--- src/rtl/alu_slice_seq.sv ---
// Multi-cycle ALU using the zx/nx/zy/ny/f/no control encoding.
// Operands are processed SLICE bits per clock, with the carry chained between slices.
module alu_slice_seq #(
    parameter int WIDTH = 16,
    parameter int SLICE = 4
) (
    input  logic             clk,
    input  logic             rst_n,
    input  logic             start,
    input  logic [WIDTH-1:0] x,
    input  logic [WIDTH-1:0] y,
    input  logic [5:0]       ctl,
    output logic             busy,
    output logic             done,
    output logic [WIDTH-1:0] out,
    output logic             flag_z,
    output logic             flag_n,
    output logic             flag_c
);

    localparam int NSLICE = WIDTH / SLICE;
    localparam int CW     = (NSLICE > 1) ? $clog2(NSLICE) : 1;

    typedef enum logic {IDLE, RUN} state_t;

    state_t           state;
    logic [WIDTH-1:0] x_r, y_r, shadow;
    logic [5:0]       ctl_r;
    logic             carry;
    logic [CW-1:0]    cnt;

    logic [SLICE-1:0] xs, ys, rs;
    logic [SLICE:0]   sum;
    logic             carry_next;
    logic [WIDTH-1:0] shadow_next;

    // x_r/y_r shift right each slice, so the current slice is always in the low bits.
    always_comb begin
        xs = ctl_r[5] ? '0 : x_r[SLICE-1:0];
        if (ctl_r[4]) xs = ~xs;
        ys = ctl_r[3] ? '0 : y_r[SLICE-1:0];
        if (ctl_r[2]) ys = ~ys;
        sum = {1'b0, xs} + {1'b0, ys} + {{SLICE{1'b0}}, carry};
        rs  = ctl_r[1] ? sum[SLICE-1:0] : (xs & ys);
        if (ctl_r[0]) rs = ~rs;
        // The carry is taken before the no inversion and is meaningless for AND.
        carry_next  = ctl_r[1] & sum[SLICE];
        shadow_next = (shadow >> SLICE) | (WIDTH'(rs) << (WIDTH - SLICE));
    end

    // NOTE: state uses non-blocking assignments so every register samples pre-edge values.
    // NOTE: datapath registers are reset too; they are few and it keeps simulation X-free.
    always_ff @(posedge clk or negedge rst_n) begin
        if (!rst_n) begin
            state  <= IDLE;
            busy   <= 1'b0;
            done   <= 1'b0;
            out    <= '0;
            flag_z <= 1'b0;
            flag_n <= 1'b0;
            flag_c <= 1'b0;
            x_r    <= '0;
            y_r    <= '0;
            ctl_r  <= '0;
            shadow <= '0;
            carry  <= 1'b0;
            cnt    <= '0;
        end else begin
            done <= 1'b0;
            case (state)
                IDLE: begin
                    if (start) begin
                        x_r   <= x;
                        y_r   <= y;
                        ctl_r <= ctl;
                        carry <= 1'b0;
                        cnt   <= '0;
                        busy  <= 1'b1;
                        state <= RUN;
                    end
                end
                RUN: begin
                    x_r    <= x_r >> SLICE;
                    y_r    <= y_r >> SLICE;
                    shadow <= shadow_next;
                    carry  <= carry_next;
                    cnt    <= cnt + 1'b1;
                    if (cnt == CW'(NSLICE - 1)) begin
                        out    <= shadow_next;
                        flag_z <= (shadow_next == '0);
                        flag_n <= shadow_next[WIDTH-1];
                        flag_c <= carry_next;
                        busy   <= 1'b0;
                        done   <= 1'b1;
                        state  <= IDLE;
                    end
                end
                default: state <= IDLE;
            endcase
        end
    end

endmodule
--- config.mk ---
export PLATFORM = ihp-sg13g2
export DESIGN_NAME = alu_slice_seq
export DESIGN_NICKNAME = d
export VERILOG_FILES = /design/src/rtl/alu_slice_seq.sv
export SDC_FILE = /design/constraint.sdc
export NUM_CORES = 1
export LEC_CHECK = 0
export ABC_CLOCK_PERIOD_IN_PS = 1800
export CAP_MARGIN = 10
export CORE_ASPECT_RATIO = 1.5
export CORE_MARGIN = 22
export CORE_UTILIZATION = 36
export DETAILED_ROUTE_END_ITERATION = 8
export DONT_BUFFER_PORTS = 1
export SETUP_SLACK_MARGIN = 0.1
export SLEW_MARGIN = 20
export SYNTH_ARGS = -nofsm -noshare
export SYNTH_HDL_FRONTEND = slang
export SYNTH_SLANG_ARGS = --single-unit
--- constraint.sdc ---
create_clock -name clk -period 1.8 [get_ports clk]
set_input_delay 0.27 -clock clk [delete_from_list [all_inputs] [get_ports clk]]
set_output_delay 0.27 -clock clk [all_outputs]
set_load 0.05 [all_outputs]
; ---- Word level (Yosys, flattened, before mapping)
; Index checks and enable logic that the tools add are counted.
[op_classes]
add_sub_neg = 3
muxes = 22
reduce_logical = 4
eq_ne = 3
bitwise = 7
[ops]
columns = op, count
row1 = case mux 16 bit (2 select lines), 2
row2 = 2-to-1 mux 16 bit, 2
row3 = 2-to-1 mux 4 bit, 6
row4 = zero test 16 bit, 1
row5 = OR 12 x 16 -> 16 bit, 1
row6 = inverter 4 bit, 3
row7 = 2-to-1 mux 1 bit, 7
row8 = case mux 1 bit (2 select lines), 3
row9 = AND reduction 2 bit, 3
row10 = adder 4 x 4 -> 5 bit, 1
row11 = adder 5 x 1 -> 5 bit, 1
row12 = bitwise AND 4 bit, 1
row13 = case mux 2 bit (2 select lines), 1
row14 = "adder 2 x 1 -> 2 bit, second input constant", 1
row15 = "== test 2 bit, second input constant", 1
row16 = 2-to-1 mux 2 bit, 1
row17 = "!= test 2 x 1 -> 1 bit, second input constant", 1
row18 = "!= test 2 bit, second input constant", 1
row19 = bitwise AND 1 bit, 1
row20 = inverter 1 bit, 1
[word_totals]
out_inout_bits = 21
register_bits = 79
in_bits = 41

; ---- Depth between registers and ports, before layout
; Gate-level depths: netlist (run 1).
[logic_depth]
word_depth = 10
ltp_mapped = 9

; ---- Worst setup path after synthesis (run 1)
; OpenSTA, ideal clock, no wires.
[synth_timing]
kind = flip-flop to flip-flop
startpoint = reg x_r[0]
endpoint = reg flag_z
t_arrival_ns = 1.268
synth_period_minus_slack_ns = 1.394
slack_ns = 0.406
path_buffers = 0
setup_time_ns = 0.127
path_stages_with_launch = 9
required_ns = 1.673
cell_sequence = dfrbpq_1 > nor2b_2 > mux2_1 > o21ai_1 > a21oi_2 > mux2_1 > a22oi_1 > mux2_1 > o21ai_1
[synth_between]
elab_chain_len = 10
[synth_lines]
columns = item, line_no
row1 = "start, declared", 27  ; logic [WIDTH-1:0] x_r, y_r, shadow;
row2 = "start signal, assigned", 83  ; x_r <= x_r >> SLICE;
row3 = 2-to-1 mux 4 bit (*), 39  ; xs = ctl_r[5] ? '0 : x_r[SLICE-1:0];
row4 = inverter 4 bit, 40  ; if (ctl_r[4]) xs = ~xs;
row5 = 2-to-1 mux 4 bit (*), 40
row6 = adder 4 x 4 -> 5 bit, 43  ; sum = {1'b0, xs} + {1'b0, ys} + {{SLICE{1'b0}}, carry};
row7 = adder 5 x 1 -> 5 bit, 43
row8 = 2-to-1 mux 4 bit (*), 44  ; rs = ctl_r[1] ? sum[SLICE-1:0] : (xs & ys);
row9 = inverter 4 bit, 45  ; if (ctl_r[0]) rs = ~rs;
row10 = 2-to-1 mux 4 bit (*), 45
row11 = OR 12 x 16 -> 16 bit (*), 48  ; shadow_next = (shadow >> SLICE) | (WIDTH'(rs) << (WIDTH - SLICE));
row12 = zero test 16 bit (*), 90  ; flag_z <= (shadow_next == '0);
row13 = "end signal, assigned", 90
row14 = "end, declared", 16  ; output logic flag_z,
; Every way passes the cells marked *; elsewhere a longest branch is shown, timed or not.
; A chain may end at the register's enable or synchronous reset.

; ---- Worst setup path after layout (run 1)
; Ends and elaborated chain as after synthesis.

==> impl_metrics.py, run 1 <==
metrics = {
    "worst_setup_path": {
        "endpoint_kind": "flop",
        "crit_type": "reg2reg",
        "required_ns": 1.96,
        "crit_path_start_kind": "flop",
        "path_max_fanout": 4,
        "critPathArrivalTime_ns": 1.70,
    },
    "clocking": {
        "htreeDepth": 4,
        "postCtsSetupBuffers": 0,
        "clock-sinks": 74,
        "clk_latency_ns": 0.29,
        "cts.root.buffer_cell": "buf_8",
        "clk_pin_slew_worst_paths_ns": 0.03,
        "cts_tree": "done",
        "clockBufferDepth": 2,
        "cts_hold_repair.buffers": 0,
        "ctsResizeCount": 0,
        "numCtsBuffers": 17,
    },
    "timing": {
        "slew_headroom_pct": 82.0,
        "finalHoldViolCount": 0,
        "report.final.slew_viol_count": 0,
        "setup_tns_ns": 0,
        "finalCritPeriodShare_pct": 85.7,
        "rsz0062_at_grt": "false",
        "drv_fanout": 1,
        "worst_pin_slew_ns": 0.451,
        "setup_violations": 0,
        "fin_crit_ns": 1.54,
        "max_freq_mhz": 649,
        "finalClockSkew_ns": 0.00584,
    },
    "floorplan": {
        "core.rowCount": 43,
        "pin_count": 62,
        "core-area_sq_mm": 0.0179,
        "nWellTaps": 0,
        "die_area_sq_mm": 0.0323,
        "die_h_microns": 209,
        "die_width_microns": 154,
        "initial_core_util_pct": 36.8,
    },
    "route": {
        "route.metal4.wl_microns": 144,
        "wl_per_cell_microns": 29.2,
        "drt_first_pass_iters": 4,
        "ant_nets": 0,
        "post-route-drc-count": 0,
        "vias": 2385,
        "first_iter_violations": 87,
        "metal2_length_mm": 5.95,
        "wl_metal3_mm": 4.87,
        "vias_per_cell": 6.34,
        "totalWireLength_mm": 11.0,
    },
    "placement": {
        "dpl.hpwl_mm": 8.30,
        "port-buffer-count": 0,
        "gp_congestion": 0.537,
    },
    "logic_synthesis": {
        "ys_seq_area_share_pct": 55.2,
        "ys_warn_count": 1,
        "synth-compound-area-share_pct": 11.3,
        "synthXorXnorAreaFrac_pct": 4.20,
        "muxShareOfSynthArea_pct": 9.94,
        "synth.cell_area_sq_mm": 0.00657,
        "syn_nets": 393,
        "synth_top_area_share_pct": 55.2,
        "netlist_top_cells_area": "dfrbpq_1, mux2_1, o21ai_1",
        "synth.avg_cell_area_sq_um": 18.7,
        "yosysTopAreaCell": "dfrbpq_1",
        "synth_cells": 352,
        "synth_comb_area_leader": "simple AND/OR/NAND/NOR gates",
        "synth_cell_types": 31,
        "synth-seq-cells": 74,
        "synthSimpleGateAreaFrac_pct": 15.0,
    },
    "pwr": {
        "p_switching_mw": 2.09,
        "ir_drop_mv": 8.72,
        "p_int_mw": 5.48,
        "p_leak_nw": 710,
        "seq_power_share_pct": 50.8,
        "power_frac_comb_pct": 24.3,
        "swShare_pct": 27.6,
        "power_mw": 7.57,
        "powerDensity_mw_per_mm2": 1040,
        "pwr-share-clk_pct": 24.9,
    },
    "cells_and_area": {
        "antenna_cells": 0,
        "nFillCells": 1075,
        "layout-drive-gt1-share_pct": 6.91,
        "nets": 413,
        "syn2layout_area_growth_pct": 10.7,
    },
    "grt": {
        "grt_pass1_wl_mm": 17.4,
        "grt_max_degree": 75,
        "grt_pass1_vias": 2563,
        "grt_overflow": 0,
        "antenna_found_initial": 0,
        "grt_util_all_layers_pct": 4.88,
    },
    "outcome": {
        "status": "finished, violations left",
        "violations": "fanout limit",
    },
    "run": {
        "cap_violations": 0,
    },
    "worst_hold_path": {
        "hold_path.class": "in2async",
    },
}
## kinds of logic after synthesis
group	Yosys count
buffers and inverters	29
multiplexers	36
AO/OA/AOI/OAI	80
XOR/XNOR	19
flip-flops	74
AND/OR/NAND/NOR	114
## per-layer routing
layer | share of wire, % | GRT usage (%) | vias up
Metal5 | 0 | 0 | -
Metal4 | 1.3 | 0.294 | 0
Metal3 | 44 | 7.54 | 22
Metal2 | 54 | 12.2 | 1067
Metal1 | - | - | 1296
## cell type report
cell class                      instances  area, sq um  area share (%)
Clock buffer                           17          749            10.3
Clock inverter                          6         32.7           0.449
Sequential cell                        74         3630            49.9
Inverter                                8         45.4           0.624
Timing Repair Buffer                   22          160            2.20
Multi-Input combinational cell        249         2660            36.6
## critical path: stages (launching register included)
cell and delay, ns:
dfrbpq_1 0.19, nor2b_2 0.15, mux2_1 0.18, o21ai_1 0.19, a21oi_2 0.15, mux2_1 0.15, a22oi_1 0.14, mux2_1 0.19
o21ai_1 0.08
## cells in the final DEF, fill, tap and decap left out, types with 3 or more instances in the layout
master,count
nand2_1,50
nor2b_2,6
inv_1,13
nand2b_1,4
nor4_1,3
buf_1,22
mux2_1,36
xor2_1,6
nor3_1,3
a21oi_1,33
dfrbpq_1,74
xnor2_1,13
nand3_1,4
and2_1,24
nor2_1,9
o21ai_1,42
buf_16,16
## Yosys cell counts
| master | instances |
|---|---|
| xnor2_1 | 13 |
| nor4_1 | 3 |
| and2_1 | 24 |
| nand4_1 | 1 |
| dfrbpq_1 | 74 |
| a21oi_2 | 1 |
| a21oi_1 | 33 |
| inv_1 | 7 |
| xor2_1 | 6 |
| mux2_1 | 36 |
| inv_2 | 1 |
| and4_1 | 1 |
| nand3b_1 | 2 |
| nand2b_2 | 1 |
| nor2b_2 | 6 |
| nand3_1 | 4 |
| or4_1 | 2 |
| nand2_1 | 50 |
| o21ai_1 | 42 |
| buf_8 | 3 |
| buf_1 | 16 |
| a22oi_1 | 2 |
| or3_1 | 1 |
| or2_1 | 1 |
| nor2_1 | 9 |
| buf_16 | 1 |
| nand2b_1 | 4 |
| buf_2 | 1 |
| nor3_1 | 3 |
| a21o_1 | 2 |
| nor2b_1 | 2 |
## power groups by stage
stage	registers, mW	clock network (mW)	logic, mW
final	3.85	1.88	1.84
after global routing	3.93	1.98	2.05
after CTS	3.87	1.92	1.85
after detailed placement	3.89	0	1.84
after global placement	3.87	0	1.79
after floorplan	3.70	0	1.71
## flip-flops by register name (all words and copies together) (netlist names)
name / count
busy: 1
flag_z: 1
state: 1
ctl_r: 6
y_r: 16
cnt: 2
done: 1
flag_c: 1
shadow: 12
out: 16
carry: 1
x_r: 16
## stage by stage
stage	cells	util, %	hold slack, ns	setup WS, ns	instance area [sq um]
after floorplan	352	-	0.268	0.406	6570
after global placement	353	36.3	0.271	0.337	6490
after detailed placement	353	36.3	0.280	0.274	6490
after CTS	376	40.7	0.0628	0.263	7270
after global routing	376	40.7	0.0645	0.126	7270
final	376	40.7	0.0780	0.258	7270
## final timing paths
path                                     start               endpoint  slack, ns  depth (start not counted)
setup / recovery            x_r[0]$_DFFE_PN0P_     flag_z$_DFFE_PN0P_       0.26                          8
hold / removal                           rst_n     x_r[9]$_DFFE_PN0P_       0.08                          0
setup reg to reg            x_r[0]$_DFFE_PN0P_     flag_z$_DFFE_PN0P_       0.26                          8
hold reg to reg            x_r[14]$_DFFE_PN0P_    x_r[10]$_DFFE_PN0P_       0.28                          2
max in group asynchronous                rst_n  shadow[5]$_DFFE_PN0P_       1.65                          0
min in group clk                        ctl[1]   ctl_r[1]$_DFFE_PN0P_       0.08                          2
Note: power is estimated with default switching activity, not from simulation.
==> inputs of run 2 (changes only) <==
--- a/config.mk
+++ b/config.mk
@@ -7,11 +7,12 @@
 export LEC_CHECK = 0
 export ABC_CLOCK_PERIOD_IN_PS = 1800
 export CAP_MARGIN = 10
-export CORE_ASPECT_RATIO = 1.5
+export CORE_ASPECT_RATIO = 1.75
 export CORE_MARGIN = 22
 export CORE_UTILIZATION = 36
 export DETAILED_ROUTE_END_ITERATION = 8
 export DONT_BUFFER_PORTS = 1
+export MAX_ROUTING_LAYER = Metal4
 export SETUP_SLACK_MARGIN = 0.1
 export SLEW_MARGIN = 20
 export SYNTH_ARGS = -nofsm -noshare
==> run 2 against run 1 <==
The run still ends with fanout limit unresolved. First-iteration DRC count shrank 13%. Via count shrank 0.50%. Register-to-register slack is essentially flat. Sequential power is essentially flat. Critical path depth grew 1. Combinational power is essentially flat. Fmax shrank 0.32%. Clock power is essentially flat. Cell count shrank 0.27%. Worst setup slack lost 0.0049 ns. Critical path type unchanged. Largest cell class unchanged.
==> impl_metrics.py, run 2 (synthesis results as in run 1) <==
metrics = {
    "grt": {
        "grt_pass1_wl_mm": 17.1,
        "grt_pass1_vias": 2505,
        "grt_util_all_layers_pct": 6.83,
        "grt_overflow": 0,
        "grt_max_degree": 75,
        "antenna_found_initial": 0,
    },
    "placement": {
        "gp_congestion": 0.651,
        "dpl.hpwl_mm": 8.22,
        "port-buffer-count": 0,
        "dpl.cell_count": 352,
    },
    "timing": {
        "report.final.slew_viol_count": 0,
        "setup_tns_ns": 0,
        "finalHoldViolCount": 0,
        "drv_fanout": 1,
        "max_freq_mhz": 647,
        "finalCritPeriodShare_pct": 85.9,
        "finalClockSkew_ns": 0.00224,
        "worst_pin_slew_ns": 0.442,
        "fin_crit_ns": 1.55,
        "rsz0062_at_grt": "false",
        "slew_headroom_pct": 82.4,
        "setup_violations": 0,
    },
    "clocking": {
        "clock-sinks": 74,
        "clockBufferDepth": 2,
        "htreeDepth": 4,
        "postCtsSetupBuffers": 0,
        "clk_pin_slew_worst_paths_ns": 0.03,
        "cts.root.buffer_cell": "buf_8",
        "clk_latency_ns": 0.29,
        "cts_hold_repair.buffers": 0,
        "cts_tree": "done",
        "ctsResizeCount": 0,
        "numCtsBuffers": 17,
    },
    "worst_setup_path": {
        "crit_path_cell_trace": "buf_1 > nand2b_1 > mux2_1 > o21ai_1 > a21oi_2 > mux2_1 > a22oi_1 > mux2_1 > o21ai_1",
        "cpMaxStageDelayCell": "dfrbpq_1",
        "critPathLaunch": "ctl_r[4]$_DFFE_PN0P_",
        "critPathArrivalTime_ns": 1.71,
        "cp_common_cell": "mux2_1",
        "crit_path_start_kind": "flop",
        "cp_slowest_stage_delay_ns": 0.28,
        "rr_startpoint": "ctl_r[4]$_DFFE_PN0P_",
        "endpoint_kind": "flop",
        "required_ns": 1.97,
        "crit_type": "reg2reg",
        "path_max_fanout": 8,
    },
    "outcome": {
        "violations": "fanout limit",
        "status": "finished, violations left",
    },
    "pwr": {
        "ir_drop_mv": 10.9,
        "powerDensity_mw_per_mm2": 1040,
        "p_leak_nw": 725,
    },
    "route": {
        "wl_per_cell_microns": 29.3,
        "vias_per_cell": 6.33,
        "drt_first_pass_iters": 4,
        "ant_nets": 0,
        "post-route-drc-count": 0,
        "first_iter_violations": 76,
        "totalWireLength_mm": 11.0,
        "vias": 2373,
    },
    "floorplan": {
        "die_h_microns": 223,
        "initial_core_util_pct": 36.4,
        "nWellTaps": 0,
        "die_area_sq_mm": 0.0325,
        "pin_count": 62,
        "core.rowCount": 47,
        "core-area_sq_mm": 0.0181,
        "die_width_microns": 146,
    },
    "worst_hold_path": {
        "hp-start": "ctl[1]",
        "hold_path.class": "in2reg",
    },
    "cells_and_area": {
        "seq_area_sq_mm": 0.00363,
        "final_cell_mix": "dfrbpq_1, nand2_1, o21ai_1",
        "antenna_cells": 0,
        "layout_commonest_cell": "dfrbpq_1",
        "multi_input_area_sq_mm": 0.00266,
        "syn2layout_area_growth_pct": 10.5,
        "nFillCells": 1081,
        "nets": 412,
        "layout.cells.non_filler": 375,
        "reg_top3": "out: 16 flops, x_r: 16 flops, y_r: 16 flops",
        "layout-drive-gt1-share_pct": 6.93,
    },
    "run": {
        "cap_violations": 0,
    },
}
-- run 2: changes by cell type in the layout (fill, tap and decap cells not counted) --
cell / delta
buf_1: -1
-- run 2: final cells by class --
type	count	share of cell area [%]
sequential	74	49.9
multi-input combinational	249	36.6
clock inverter	6	0.450
timing repair buffer	21	2.10
inverter	8	0.624
clock buffer	17	10.3
-- run 2: metal layers --
metal | part of all wire (%) | routed length (microns) | GRT usage (%) | vias up
Metal1 | - | - | - | 1295
Metal2 | 55 | 6060 | 12.9 | 1050
Metal3 | 44 | 4790 | 7.37 | 28
Metal4 | 1.3 | 148 | 0 | 0
Metal5 | 0 | 0 | - | -
-- run 2: worst max-delay path, delay by kind of cell (launching register included) --
family          cells  cell delay [ns]
flops               1             0.28
compound gates      4             0.45
buf+inv             1             0.13
simple gates        1             0.08
mux                 3             0.47
-- run 2: path summary, 6_finish.rpt --
kind | end | slack (ns) | cells past startpoint
hold / removal | ctl_r[1]$_DFFE_PN0P_ | 0.07 | 2
setup / recovery | flag_z$_DFFE_PN0P_ | 0.25 | 9
setup reg to reg | flag_z$_DFFE_PN0P_ | 0.25 | 9
max in group asynchronous | out[12]$_DFFE_PN0P_ | 1.65 | 0
hold reg to reg | x_r[3]$_DFFE_PN0P_ | 0.29 | 2
min in group asynchronous | x_r[13]$_DFFE_PN0P_ | 0.08 | 0
-- run 2: where the power goes --
group	internal, mW	total (mW)	switching, mW
sequential	3.17	3.86	0.697
combinational	0.969	1.82	0.851
clock	1.34	1.88	0.538
-- run 2: per-stage QoR --
| step | util, % | power, mW | worst slack [ns] | cell area [sq um] | hold slack [ns] |
|---|---|---|---|---|---|
| 2_1_floorplan | - | 5.42 | 0.406 | 6570 | 0.268 |
| 3_3_place_gp | 35.9 | 5.65 | 0.312 | 6480 | 0.271 |
| 3_5_place_dp | 35.9 | 5.72 | 0.269 | 6480 | 0.280 |
| 4_1_cts | 40.2 | 7.63 | 0.260 | 7260 | 0.0550 |
| 5_1_grt | 40.2 | 7.93 | 0.115 | 7260 | 0.0486 |
| 6_report | 40.2 | 7.56 | 0.253 | 7260 | 0.0735 |
==> inputs of run 3 (changes only) <==
--- a/config.mk
+++ b/config.mk
@@ -10,6 +10,7 @@
 export CORE_ASPECT_RATIO = 1.75
 export CORE_MARGIN = 22
 export CORE_UTILIZATION = 36
+export CTS_BUF_LIST = sg13g2_buf_8
 export DETAILED_ROUTE_END_ITERATION = 8
 export DONT_BUFFER_PORTS = 1
 export MAX_ROUTING_LAYER = Metal4
==> run 3 against run 2 <==
The flow still finishes with violations (fanout limit). First-iteration DRC count decreased by 12%. Wire length down 0.80%. Sequential power is essentially flat. Register-to-register slack hardly changed. Flip-flop and latch count unchanged. Power fell by 10%. Clock-buffer cell count stayed put. Worst setup slack lost 0.00095 ns. Clock skew is essentially flat. Critical path type unchanged. Critical endpoint unchanged. Highest routed layer unchanged.
==> impl_metrics.py, run 3 (synthesis results as in run 1) <==
metrics = {
    "outcome": {
        "status": "finished, violations left",
        "violations": "fanout limit",
    },
    "grt": {
        "grt_overflow": 0,
        "grt_util_all_layers_pct": 6.78,
        "antenna_found_initial": 0,
        "grt_pass1_wl_mm": 17.0,
        "grt_max_degree": 75,
        "grt_pass1_vias": 2496,
    },
    "timing": {
        "finalHoldViolCount": 0,
        "setup_violations": 0,
        "setup_tns_ns": 0,
        "max_freq_mhz": 646,
        "whs_ns": 0.140,
        "finalClockSkew_ns": 0.00212,
        "worst_pin_slew_ns": 0.443,
        "finalCritPeriodShare_pct": 86.0,
        "fin_crit_ns": 1.55,
        "rsz0062_at_grt": "false",
        "report.final.slew_viol_count": 0,
        "drv_fanout": 1,
        "slew_headroom_pct": 82.3,
    },
    "cells_and_area": {
        "antenna_cells": 0,
        "layout-drive-gt1-share_pct": 6.93,
        "reg_top3": "out: 16 flops, x_r: 16 flops, y_r: 16 flops",
        "fin_area_sq_mm": 0.00692,
        "utilization_pct": 38.3,
        "syn2layout_area_growth_pct": 5.25,
        "layout_commonest_cell": "dfrbpq_1",
        "nets": 412,
        "final_cell_mix": "dfrbpq_1, nand2_1, o21ai_1",
        "nFillCells": 1112,
    },
    "worst_setup_path": {
        "critPathLaunch": "ctl_r[4]$_DFFE_PN0P_",
        "crit_path_start_kind": "flop",
        "endpoint_kind": "flop",
        "rr_startpoint": "ctl_r[4]$_DFFE_PN0P_",
        "path_max_fanout": 8,
        "required_ns": 1.90,
        "crit_type": "reg2reg",
        "critPathArrivalTime_ns": 1.64,
    },
    "clocking": {
        "postCtsSetupBuffers": 0,
        "cts_tree": "done",
        "clk_latency_ns": 0.22,
        "clockBufferDepth": 2,
        "htreeDepth": 4,
        "cts.root.buffer_cell": "buf_8",
        "ctsResizeCount": 0,
        "cts_hold_repair.buffers": 0,
        "numCtsBuffers": 17,
        "clk_pin_slew_worst_paths_ns": 0.03,
        "clock-sinks": 74,
    },
    "floorplan": {
        "initial_core_util_pct": 36.4,
        "core-area_sq_mm": 0.0181,
        "die_area_sq_mm": 0.0325,
        "die_width_microns": 146,
        "nWellTaps": 0,
        "pin_count": 62,
        "die_h_microns": 223,
        "core.rowCount": 47,
    },
    "pwr": {
        "power_frac_comb_pct": 26.7,
        "ir_drop_mv": 9.25,
        "seq_power_share_pct": 56.7,
        "p_switching_mw": 1.97,
        "swShare_pct": 29.0,
        "powerDensity_mw_per_mm2": 984,
        "p_leak_nw": 734,
        "pwr-share-clk_pct": 16.6,
        "p_int_mw": 4.83,
    },
    "placement": {
        "placed_area_sq_mm": 0.00648,
        "dpl.hpwl_mm": 8.22,
        "port-buffer-count": 0,
        "gp_congestion": 0.651,
    },
    "route": {
        "vias_per_cell": 6.40,
        "post-route-drc-count": 0,
        "drt_first_pass_iters": 4,
        "first_iter_violations": 67,
        "wl_per_cell_microns": 29.1,
        "vias": 2401,
        "totalWireLength_mm": 10.9,
        "ant_nets": 0,
    },
    "worst_hold_path": {
        "hold_path.class": "in2reg",
        "hp-start": "ctl[1]",
    },
    "run": {
        "cap_violations": 0,
    },
}
[run 3: cell count changes in the layout (fill, tap and decap cells not counted)]
cell,change
buf_16,-16
buf_8,+16
[run 3: power by group through the flow]
stage / Sequential (mW) / Clock [mW] / Combinational, mW
after floorplan: 3.70 / 0 / 1.71
after global placement: 3.88 / 0 / 1.78
after detailed placement: 3.90 / 0 / 1.81
after CTS: 3.89 / 1.16 / 1.83
after global routing: 3.94 / 1.21 / 2.01
final: 3.86 / 1.13 / 1.82
[run 3: final timing paths]
check / to / slack (ns) / cells after the start
max in group asynchronous: out[5]$_DFFE_PN0P_ / 1.60 / 0
min: ctl_r[1]$_DFFE_PN0P_ / 0.14 / 2
min reg2reg: x_r[3]$_DFFE_PN0P_ / 0.29 / 2
max reg2reg: flag_z$_DFFE_PN0P_ / 0.25 / 9
min in group asynchronous: x_r[13]$_DFFE_PN0P_ / 0.15 / 0
max: flag_z$_DFFE_PN0P_ / 0.25 / 9
[run 3: layer usage]
metal / track usage (%) / vias up / routed length, microns
Metal5: - / - / 0
Metal2: 12.4 / 1078 / 5920
Metal4: 0.437 / 0 / 150
Metal3: 7.29 / 24 / 4830
Metal1: - / 1299 / -
[run 3: critical path: stages, from the launching register on]
cell,delay [ns]
dfrbpq_1,0.28
buf_1,0.14
nand2b_1,0.08
mux2_1,0.10
o21ai_1,0.10
a21oi_2,0.14
mux2_1,0.18
a22oi_1,0.13
mux2_1,0.19
o21ai_1,0.08
[run 3: area by class of cell]
class | count | area [sq um] | area share (%)
Sequential cell | 74 | 3630 | 52.4
Multi-Input combinational cell | 249 | 2660 | 38.5
Clock buffer | 17 | 401 | 5.80
Timing Repair Buffer | 21 | 152 | 2.20
Inverter | 8 | 45.4 | 0.656
Clock inverter | 6 | 32.7 | 0.472
[run 3: through the flow]
stage,power (mW),instances,worst slack [ns]
5_1_grt,7.17,375,0.114
2_1_floorplan,5.42,352,0.406
3_5_place_dp,5.72,352,0.269
3_3_place_gp,5.65,352,0.312
4_1_cts,6.87,375,0.249
6_report,6.81,375,0.252
